`config.mk`:
```
export PLATFORM = ihp-sg13g2
export DESIGN_NAME = pe_input_fifo
export DESIGN_NICKNAME = d
export VERILOG_FILES = /design/src/rtl/pe_input_fifo.sv
export SDC_FILE = /design/constraint.sdc
export NUM_CORES = 1
export LEC_CHECK = 0
export ABC_AREA = 1
export BUFFER_PORTS_ARGS = -buffer_cell sg13g2_buf_4
export CAP_MARGIN = 5
export CORE_UTILIZATION = 50
export CTS_BUF_LIST = sg13g2_buf_8
export CTS_CLUSTER_DIAMETER = 40
export DETAILED_ROUTE_END_ITERATION = 10
export PLACE_DENSITY = 0.73
export SYNTH_ARGS = -nofsm -noshare
export SYNTH_HDL_FRONTEND = slang
export SYNTH_SLANG_ARGS = --single-unit
export TNS_END_PERCENT = 5
```
`constraint.sdc`:
```
create_clock -name clk -period 1.15 [get_ports clk]
set_input_delay 0.115 -clock clk [delete_from_list [all_inputs] [get_ports clk]]
set_output_delay 0.115 -clock clk [all_outputs]
set_load 0.02 [all_outputs]
```
`src/rtl/pe_input_fifo.sv`:
```
// Operand FIFO feeding the PE controller; a word retires only on pe_ack.
// Latency 1 cycle (0 for first word when PE_INPUT_FIFO_BYPASS_EN is defined).
// Backpressure: o_ready low while full, independent of pe_ack.
module pe_input_fifo #(
  parameter int DATA_WIDTH = 16,
  parameter int DEPTH      = 4
) (
  input  logic                       clk,
  input  logic                       rst,
  input  logic [DATA_WIDTH-1:0]      i_data,
  input  logic                       i_valid,
  output logic                       o_ready,
  output logic [DATA_WIDTH-1:0]      o_data,
  output logic                       o_valid,
  input  logic                       pe_ack,
  output logic [$clog2(DEPTH):0]     count,
  output logic                       o_err
);

  localparam int AW = $clog2(DEPTH);
  localparam int CW = AW + 1;
  localparam logic [CW-1:0] FULL_CNT = CW'(DEPTH);

  logic [DATA_WIDTH-1:0] mem [DEPTH];
  logic [AW-1:0]         wr_ptr;
  logic [AW-1:0]         rd_ptr;
  logic [CW-1:0]         count_q;
  logic                  err_q;
  logic                  empty;
  logic                  push;
  logic                  pop;
  logic                  bypass_hit;
  logic                  wr_en;
  logic                  rd_en;

  assign empty = (count_q == '0);

  always_comb begin
    o_ready = (count_q != FULL_CNT);
    o_valid = !empty;
    o_data  = mem[rd_ptr];
`ifdef PE_INPUT_FIFO_BYPASS_EN
    // Empty FIFO forwards the upstream word straight through to the PE.
    if (empty) begin
      o_valid = i_valid;
      o_data  = i_data;
    end
`endif
  end

  assign push = i_valid && o_ready;
  assign pop  = pe_ack && o_valid;

`ifdef PE_INPUT_FIFO_BYPASS_EN
  // A word consumed in the same cycle it arrived at an empty FIFO never lands in storage.
  assign bypass_hit = pop && empty;
`else
  assign bypass_hit = 1'b0;
`endif

  assign wr_en = push && !bypass_hit;
  assign rd_en = pop && !bypass_hit;

  always_ff @(posedge clk) begin
    if (rst) begin
      wr_ptr  <= '0;
      rd_ptr  <= '0;
      count_q <= '0;
      err_q   <= 1'b0;
    end else begin
      if (wr_en) wr_ptr <= wr_ptr + AW'(1);
      if (rd_en) rd_ptr <= rd_ptr + AW'(1);
      case ({wr_en, rd_en})
        2'b10:   count_q <= count_q + CW'(1);
        2'b01:   count_q <= count_q - CW'(1);
        default: count_q <= count_q;
      endcase
      if (pe_ack && !o_valid) err_q <= 1'b1;
    end
  end

  // Storage is deliberately not reset; stale words are unreachable once pointers clear.
  always_ff @(posedge clk) begin
    if (wr_en && !rst) mem[wr_ptr] <= i_data;
  end

  assign count = count_q;
  assign o_err = err_q;

endmodule

```
[Yosys cells after proc, flatten, opt, wreduce, memory -nomap -nowiden]
Memory sizes are Yosys's and may differ from the RTL's. A register that Yosys moved wholly into a read port is not among the register bits.
Cells that the tools add are included.
Storage, ports and cells
  bits in registers: 8
  bits in writable memories: 64
  input port bits: 20
  logic and storage cells: 25
  memories: 1
Cells by class
  add/subtract/negate cells: 4
  eq/ne operators: 3
  mux-type cells: 5
  reductions and logical operators: 8
Memories
  mem: words 4, bits a word 16, rd ports 1, clocked after Yosys merged registers in 1, write ports 1, line 24  | logic [DATA_WIDTH-1:0] mem [DEPTH];
Operators by type and width (count)
  $pmux 3 s2: 1
  $add 2x1->2 const B: 2
  $logic_and 1x1->1: 4
  $mux 2: 2
  $add 3x1->3 const B: 1
  $logic_not 3->1: 1
  $ne 3x3->1 const B: 1
  $sub 3x1->3 const B: 1
  $eq 2x1->1 const B: 1
  $eq 2x2->1 const B: 1
  $logic_not 1->1: 2
  $mux 1: 2
  $reduce_bool 2->1: 1

[Depth between registers and ports, before layout]
Gate-level depths: netlist (run 1).
  word-level depth: 5
  gate-level depth with buffers: 9
  mapped depth without buffers: 8

[Worst setup path before layout (run 1)]
Ideal clock, no wire load.
  path kind: flip-flop to flip-flop
  start: register count_q[0], in the netlist count[0]
  end: memory mem[3][10]
  arrival: 1095 ps
  required time: 1030 ps
  setup slack: -64 ps
  cell stages (with the launch flop): 9
  period minus slack after synthesis: 1214 ps
  cells stage by stage: dfrbpq_1 > nor2_2 > nand2_1 > nand2_2 > nor3_2 > nand2_2 > buf_1 > nand2_1 > nand2_1
On the way
  longest elaborated chain between the ends: 5
RTL lines
  start, declared: line 27  | logic [CW-1:0] count_q;
  start signal, assigned: line 74  | 2'b10: count_q <= count_q + CW'(1);
  start signal, assigned: line 75  | 2'b01: count_q <= count_q - CW'(1);
  start signal, assigned: line 76  | default: count_q <= count_q;
  $ne 3x3->1: line 39  | o_ready = (count_q != FULL_CNT);
  via o_ready: line 12  | output logic o_ready,
  $logic_and 1x1->1: line 51  | assign push = i_valid && o_ready;
  $logic_and 1x1->1: line 84  | if (wr_en && !rst) mem[wr_ptr] <= i_data;
  $mux 1: line 84
  $mux 1 (not written as such): line 84
  end, declared: line 24
The timed path passes the listed nets, and every way through them passes these cells.

==> results of run 1 <==
==> routing by layer <==
layer   vias to the layer above  wire length (microns)
Metal1                     1663                      -
Metal2                     1336                   6780
Metal3                       49                   4950
Metal4                        0                    299
Metal5                        -                      0
==> flip-flops by register name, indices dropped and copies added, names as in the netlist, named ones only <==
signal and cells:
count 3, mem 64, wr_ptr 2, o_err 1, rd_ptr 2
==> where the power goes <==
part	total (mW)	switching, mW	internal, mW
logic	1.37	0.751	0.620
registers	4.58	0.232	4.35
clock network	1.84	0.723	1.11
total	7.79	1.71	6.08
==> worst min-delay path by stage <==
stage / end / slack, ns / depth (start not counted)
finish: mem[1][9] / 0.07 / 3
global route: mem[1][12] / 0.06 / 3
CTS: mem[3][4] / 0.06 / 3
detailed placement: mem[2][4] / 0.28 / 2
global placement: mem[1][9] / 0.28 / 2
floorplan: mem[1][0] / 0.22 / 2
==> kinds of logic (layout without fill, tap and decap cells) <==
family | count (synthesis) | after routing | synth area share, %
compound gates | 89 | 89 | 13.2
buf+inv | 53 | 145 | 5.35
flops | 74 | 74 | 57.1
other cells | 1 | 74 | 0.114
simple gates | 197 | 197 | 24.2
==> area by class of cell <==
class / instances / share of cell area [%]
Inverter: 26 / 1.80
Tie cell: 74 / 6.51
Multi-Input combinational cell: 286 / 28.9
Clock inverter: 15 / 0.990
Timing Repair Buffer: 87 / 12.9
Clock buffer: 17 / 4.86
Sequential cell: 74 / 44.0
==> placed cells by master, fill, tap and decap left out <==
master / count
inv_2: 1
dfrbpq_1: 70
nor3_2: 1
inv_4: 1
a21oi_1: 39
and2_1: 1
nor2_1: 5
buf_1: 19
nand2b_1: 2
a22oi_1: 16
buf_8: 20
o21ai_1: 34
nor2_2: 2
tiehi: 74
inv_1: 39
nand3_1: 38
buf_2: 16
nor3_1: 4
nand2_2: 4
nand2_1: 139
dfrbpq_2: 4
nor2b_1: 1
buf_4: 49
==> critical path: stages (launching register included) <==
cell	delay (ns)
dfrbpq_2	0.23
inv_2	0.09
buf_4	0.13
a21oi_1	0.04
a22oi_1	0.12
buf_4	0.14
==> repair_timing <==
action | in CTS | in global routing
setup buffers | 0 | 0
endpoints found under the setup margin | 16 | 63
cloned | 0 | 0
resized for setup | 8 | 23
hold endpoints to repair | 0 | 0
pin swaps | 0 | 1
==> impl_metrics.ini, run 1 <==
[status]
status = finished with violations
violations = fanout limit

[global_routing]
grt_max_degree = 17
antenna_found_initial = 0
grt_util_metal3_pct = 12.0
grt_pass1_vias = 3168
gr-usage-metal4_pct = 0.106
track_usage_pct = 7.97
overflow = 0
top_usage_layer = Metal2
grt_first_pass_wirelength_mm = 19.7
gr-usage-metal2_pct = 20.8

[detailed_routing]
routed_wl_mm = 12.0
route.detailed.drc = 0
drt-pass1-iter-count = 4
drtAntennaViolNets = 0
vias = 3048
viasPerCell = 5.26
drt_iter0_markers = 118
wl_per_cell_microns = 20.8

[critical_path]
cp-end-kind = output pin
r2r_start = count[1]
required_ns = 1.03
path_class = flip-flop to output pin
rr_worst_depth = 9
cp.arrival_ns = 0.96
reg2reg_slack_ns = 0.08
reg2reg_to = mem[1][1]
endpoint = o_data[7]
cp_max_fo = 6
start_kind = flip-flop

[timing]
finalSetupViolations = 0
max_freq_mhz = 929
final-hold-violation-count = 0
drv_fanout = 1
worst_hold_slack_ns = 0.0697
finalMaxSlewViolations = 0
clock_skew_ns = 0.00684
finalCriticalPeriod_ns = 1.08
post-route-period-util_pct = 93.6
slew_headroom_pct = 91.6
rsz0062_at_grt = yes
fin_ws_ns = 0.0738
finalSetupTns_ns = 0
worstMarginPinSlew_ns = 0.210

[power_and_ir_drop]
leakagePower_nw = 303
worst_ir_drop_vdd_mv = 13.7
p_per_area_nw_per_um2 = 944
total_power_mw = 7.79

[floorplanning]
io_pins = 42
std_cell_rows = 29
core-area_sq_um = 12300
die_w_microns = 148
fp.dieH_microns = 148
initial_utilization_pct = 51.5
dieArea_sq_um = 21800
tap_cells = 0

[cells_and_area]
final_cell_area_sq_um = 8250
multiInputGateArea_sq_um = 2380
fillers = 621
regArea_sq_um = 3630
syn2layout_area_growth_pct = 30.0
final_cells = 579
antenna_cells = 0
final_core_util_pct = 67.0
nNetsFinal = 586
drive_above_1_share_pct = 16.9

[synth]
synth.ff_latch_count = 74
synth_commonest_cells = nand2_1 (140), dfrbpq_1 (74), a21oi_1 (39), nand3_1 (38), o21ai_1 (34)
yosysMostFrequentCell = nand2_1
yosysTopAreaCell = dfrbpq_1
yosysWarnings = 1
ys_top_cells_by_area = dfrbpq_1 (57%), nand2_1 (16%), a21oi_1 (5.6%), nand3_1 (5.4%), o21ai_1 (4.9%)
ys_seq_area_share_pct = 57.1
syn-instance-count = 414
yosys.area.top_type_share_pct = 57.1
syn_area_sq_um = 6340
synth_ff_type = dfrbpq_1
avgSynthCellArea_sq_um = 15.3
ys_types = 18

[clock_tree]
ctsHoldBuffers = 0
cts_tree = done
clk_pin_slew_ns = 0.03
numClockSinks = 74
cts_buffer_depth = 2
clock_latency_ns = 0.23
clockRootBuffer = buf_8
htreeDepth = 4
cts_buffers = 17

[place]
dp_cells = 547
gp_congestion = 0.468
place_area_sq_um = 7670
io_buffer_count = 41
dp_hpwl_mm = 9.16
place_ws_ns = 0.0654

[hold_path]
hold_path_class = primary input to flip-flop
hp-start = i_data[9]

[job]
cap_violations = 0
Note: power is estimated with default switching activity, not from simulation.
==> run 2, diff against run 1 <==
--- a/config.mk
+++ b/config.mk
@@ -8,11 +8,12 @@
 export ABC_AREA = 1
 export BUFFER_PORTS_ARGS = -buffer_cell sg13g2_buf_4
 export CAP_MARGIN = 5
-export CORE_UTILIZATION = 50
+export CORE_UTILIZATION = 59
 export CTS_BUF_LIST = sg13g2_buf_8
 export CTS_CLUSTER_DIAMETER = 40
 export DETAILED_ROUTE_END_ITERATION = 10
-export PLACE_DENSITY = 0.73
+export PLACE_DENSITY = 0.84
+export SLEW_MARGIN = 15
 export SYNTH_ARGS = -nofsm -noshare
 export SYNTH_HDL_FRONTEND = slang
 export SYNTH_SLANG_ARGS = --single-unit
==> run 2 against run 1 <==
Compared with the run above: the flow still finishes with violations (fanout limit); largest cell class unchanged; final cell count increased by 2.9%; power up 1.0%; largest power group unchanged; setup slack worse by 0.047 ns; register-to-register slack got worse by 0.03 ns; worst hold slack improved by 0.0045 ns; routed wire length up 5.3%; non-clock buffer count rose by 17; clock power about the same; first-iteration DRC count rose by 110%; count of clock-buffer cells in the layout stayed put; sequential power about the same.
==> impl_metrics.ini, run 2 (synthesized netlist as in run 1, its figures left out) <==
[job]
cap_violations = 0

[timing]
finalCriticalPeriod_ns = 1.12
max_freq_mhz = 891
post-route-period-util_pct = 97.6
clock_skew_ns = 0.00346
slew_headroom_pct = 93.0
worstMarginPinSlew_ns = 0.176
finalMaxSlewViolations = 0
drv_fanout = 1
finalSetupViolations = 0
fin_ws_ns = 0.0273
rsz0062_at_grt = yes
final-hold-violation-count = 0

[clock_tree]
clockRootBuffer = buf_8
numClockSinks = 74
htreeDepth = 4
ctsHoldBuffers = 0
cts_buffers = 17
clk_pin_slew_ns = 0.03
cts_buffer_depth = 2
clock_latency_ns = 0.22
cts_tree = done

[detailed_routing]
drt_iter0_markers = 248
vias = 3224
drtAntennaViolNets = 0
wl_per_cell_microns = 21.3
routed_wl_mm = 12.7
viasPerCell = 5.41
drt-pass1-iter-count = 4
route.detailed.drc = 0

[cells_and_area]
drive_above_1_share_pct = 17.3
layout_commonest_cell = nand2_1
nNetsFinal = 603
multiInputGateArea_sq_um = 2390
regArea_sq_um = 3630
largest_register_ffs = 64
most-common-layout-cells = nand2_1 (136), tiehi (74), dfrbpq_1 (71)
regMostFlops = mem
fillers = 436
final_cells = 596
antenna_cells = 0
syn2layout_area_growth_pct = 34.1

[global_routing]
antenna_found_initial = 0
grt_first_pass_wirelength_mm = 19.9
track_usage_pct = 9.18
grt_max_degree = 17
grt_pass1_vias = 3175
overflow = 0

[critical_path]
cp.arrival_ns = 1.01
required_ns = 1.03
cp_max_fo = 6
rr_worst_depth = 9
start_kind = flip-flop
path_class = flip-flop to output pin
cp-end-kind = output pin

[hold_path]
hold_path_class = primary input to flip-flop
min_path_cells = 3

[floorplanning]
io_pins = 42
dieArea_sq_um = 19200
std_cell_rows = 27
tap_cells = 0
core-area_sq_um = 10500
initial_utilization_pct = 60.2
fp.dieH_microns = 139
die_w_microns = 139

[power_and_ir_drop]
worst_ir_drop_vdd_mv = 11.2
p_int_mw = 6.12
power_switching_mw = 1.74
clockPowerShare_pct = 23.3
p_per_area_nw_per_um2 = 925
combPwrFrac_pct = 18.4
swShare_pct = 22.1
seqPwrFrac_pct = 58.4
leakagePower_nw = 187

[status]
status = finished with violations
violations = fanout limit

[place]
dp_cells = 548
place_ws_ns = -0.0690
dp_hpwl_mm = 9.53
gp_congestion = 0.472
io_buffer_count = 41
## run 2: cell types whose count changed in the layout (fill, tap and decap cells not counted), sizes merged
cell	previous run	this run
buf	104	121
## run 2: critical path, stage by stage (launching register included)
cell,delay [ns]
dfrbpq_2,0.23
buf_2,0.12
buf_2,0.11
a21oi_1,0.10
a22oi_1,0.10
buf_4,0.12
## run 2: layout make-up
cell class | instances | area share (%)
Clock buffer | 17 | 4.71
Clock inverter | 15 | 0.960
Inverter | 26 | 1.75
Multi-Input combinational cell | 286 | 28.1
Sequential cell | 74 | 42.7
Tie cell | 74 | 6.31
Timing Repair Buffer | 104 | 15.5
## run 2: timing repair
| item | CTS | global route |
|---|---|---|
| endpoints found under the setup margin | 28 | 70 |
| resized for setup | 7 | 27 |
| pin swaps | 2 | 10 |
| cloned | 0 | 0 |
| setup buffers | 1 | 16 |
## run 2: final timing paths
path | startpoint | to | slack (ns)
setup / recovery | flip-flop | o_data[6] | 0.03
hold / removal | i_data[2] | mem[1][2] | 0.07
setup reg to reg | count[1] | mem[1][4] | 0.05
hold reg to reg | mem[2][0] | mem[2][0] | 0.29
## run 2: power by group through the flow
stage	registers, mW	clock network, mW	logic [mW]
floorplan	4.53	0	0.792
detailed placement	4.61	0	1.36
global placement	4.59	0	1.30
CTS	4.59	1.86	1.38
finish	4.59	1.83	1.45
global route	4.64	1.98	1.61
## run 2: per-layer routing
layer | global-route usage (%) | part of all wire [%] | wire [microns]
Metal2 | 25.9 | 57 | 7220
Metal5 | 0 | 0.25 | 32
Metal3 | 12.6 | 39 | 4900
Metal4 | 0 | 4.1 | 519
## run 2: through the flow
| stage | area (sq um) | setup TNS, ns | hold WS (ns) | total power, mW | util (%) |
|---|---|---|---|---|---|
| floorplan | 6880 | 0 | 0.224 | 5.33 | - |
| global placement | 7740 | -0.00631 | 0.276 | 5.90 | 73.5 |
| detailed placement | 7740 | -0.222 | 0.279 | 5.97 | 73.5 |
| CTS | 8240 | -0.00308 | 0.0618 | 7.83 | 78.2 |
| global route | 8510 | -0.864 | 0.0571 | 8.22 | 80.8 |
| finish | 8510 | 0 | 0.0742 | 7.86 | 80.8 |
==> run 3, diff against run 2 <==
--- a/config.mk
+++ b/config.mk
@@ -8,11 +8,12 @@
 export ABC_AREA = 1
 export BUFFER_PORTS_ARGS = -buffer_cell sg13g2_buf_4
 export CAP_MARGIN = 5
-export CORE_UTILIZATION = 59
+export CORE_UTILIZATION = 57
 export CTS_BUF_LIST = sg13g2_buf_8
 export CTS_CLUSTER_DIAMETER = 40
 export DETAILED_ROUTE_END_ITERATION = 10
-export PLACE_DENSITY = 0.84
+export PLACE_DENSITY = 0.82
+export SETUP_SLACK_MARGIN = 0.2
 export SLEW_MARGIN = 15
 export SYNTH_ARGS = -nofsm -noshare
 export SYNTH_HDL_FRONTEND = slang
==> run 3 against run 2 <==
Compared with the run above: the flow still finishes with violations (fanout limit); critical path type unchanged; register-to-register slack gained 0.04 ns; global-route usage grew 0.42 points; die area grew 2.6%; utilization is essentially flat; via count grew 1.9%; clock skew grew 0.0020 ns; critical endpoint is now o_data[3]; highest routed layer unchanged; maximum frequency grew 4.4%; setup slack gained 0.047 ns.
==> impl_metrics.ini, run 3 (synthesized netlist as in run 1, its figures left out) <==
[critical_path]
r2r_start = count[1]
cp_cell_sequence = inv_4, buf_8, buf_16, nand2_2, a22oi_1, buf_4
cp.arrival_ns = 0.96
slowest_delay_ns = 0.22
reg2reg_to = mem[2][15]
cp_max_fo = 8
cp_top_family = buffers and inverters
endpoint = o_data[3]
rr_worst_depth = 8
slowest_stage = dfrbpq_2
path_class = flip-flop to output pin
required_ns = 1.03
cp-end-kind = output pin
start_kind = flip-flop
path_buf_inv = 4
reg2reg_slack_ns = 0.09
crit_cells = 6

[timing]
post-route-period-util_pct = 93.5
clock_skew_ns = 0.00544
worstMarginPinSlew_ns = 0.241
final-hold-violation-count = 0
finalMaxSlewViolations = 0
fin_ws_ns = 0.0747
max_freq_mhz = 930
slew_headroom_pct = 90.4
finalCriticalPeriod_ns = 1.08
rsz0062_at_grt = yes
drv_fanout = 1
worst_hold_slack_ns = 0.0689
finalSetupViolations = 0

[hold_path]
hold_path_class = primary input to flip-flop
hp-start = i_data[15]

[cells_and_area]
syn2layout_area_growth_pct = 36.6
final_cells = 591
nNetsFinal = 598
most-common-layout-cells = nand2_1 (129), tiehi (74), dfrbpq_1 (70)
drive_above_1_share_pct = 21.2
layout_commonest_cell = nand2_1
regArea_sq_um = 3630
fillers = 421
largest_register_ffs = 64
final_cell_area_sq_um = 8670
regMostFlops = mem
antenna_cells = 0
multiInputGateArea_sq_um = 2450

[place]
dp_hpwl_mm = 9.30
gp_congestion = 0.492
place_ws_ns = -0.0101
dp_cells = 544
io_buffer_count = 41
place_area_sq_um = 7660

[detailed_routing]
wl_per_cell_microns = 22.5
drt_iter0_markers = 309
vias = 3285
drtAntennaViolNets = 0
metal2_length_mm = 7.07
wl_metal3_mm = 5.41
routed_wl_mm = 13.3
drt-pass1-iter-count = 4
dr_wl_metal4_microns = 769
viasPerCell = 5.56
highest_layer = Metal5
route.detailed.drc = 0

[clock_tree]
cts_buffer_depth = 2
clock_latency_ns = 0.23
clockRootBuffer = buf_8
htreeDepth = 4
cts_tree = done
ctsHoldBuffers = 0
clk_pin_slew_ns = 0.03
numClockSinks = 74
cts_buffers = 17

[global_routing]
grt_max_degree = 17
overflow = 0
antenna_found_initial = 0
track_usage_pct = 9.61
grt_first_pass_wirelength_mm = 21.0
grt_pass1_vias = 3347

[floorplanning]
io_pins = 42
initial_utilization_pct = 59.1
die_w_microns = 141
tap_cells = 0
std_cell_rows = 27
dieArea_sq_um = 19700
core-area_sq_um = 10700
fp.dieH_microns = 141

[job]
cap_violations = 0

[power_and_ir_drop]
p_per_area_nw_per_um2 = 929
leakagePower_nw = 198
worst_ir_drop_vdd_mv = 9.62

[status]
status = finished with violations
violations = fanout limit
==> run 3: cell count changes in the layout (fill, tap and decap cells not counted), moves of 2 or more <==
cell     delta
a21oi_2     +6
nand2_2     +7
buf_16      +3
buf_8       +2
buf_4       -3
a21oi_1     -6
buf_2       +6
nand2_1     -7
buf_1      -13
==> run 3: layer usage <==
metal,track usage (%),up-vias
Metal1,-,1686
Metal2,25.2,1450
Metal3,14.1,142
Metal4,0.495,7
Metal5,0,-
==> run 3: power breakdown <==
| group | switching, mW | internal [mW] |
|---|---|---|
| clock network | 0.739 | 1.11 |
| logic | 0.834 | 0.768 |
| registers | 0.257 | 4.35 |
| total | 1.83 | 6.23 |
==> run 3: worst min path at each step <==
stage | to | slack [ns] | depth (start not counted)
CTS | mem[1][3] | 0.06 | 3
detailed placement | mem[1][10] | 0.28 | 2
global route | mem[3][4] | 0.05 | 3
floorplan | mem[3][12] | 0.22 | 2
global placement | mem[3][14] | 0.28 | 2
finish | mem[3][15] | 0.07 | 3
==> run 3: area by class of cell <==
| type | instances | area share [%] |
|---|---|---|
| clock buffers | 17 | 4.63 |
| clock inverters | 15 | 0.942 |
| inverters | 26 | 1.76 |
| multi-input cells | 286 | 28.3 |
| flip-flops and latches | 74 | 41.9 |
| tie cells | 74 | 6.20 |
| repair buffers | 99 | 16.3 |
==> run 3: through the flow <==
| step | util [%] | TNS, ns | total power [mW] |
|---|---|---|---|
| floorplan | - | 0 | 5.33 |
| global placement | 71.4 | 0 | 5.88 |
| detailed placement | 71.4 | -0.0101 | 5.95 |
| CTS | 79.6 | 0 | 8.01 |
| global route | 80.8 | 0 | 8.41 |
| finish | 80.8 | 0 | 8.06 |
==> run 3: timing repair <==
action	in CTS	in global routing
pin swaps	10	7
resized for setup	50	16
setup endpoints to repair	84	88
setup buffers	8	7
==> run 3: worst min-delay path, cell delays in order <==
cell	delay, ns
buf_4	0.06
nand3_1	0.04
nand2_1	0.04
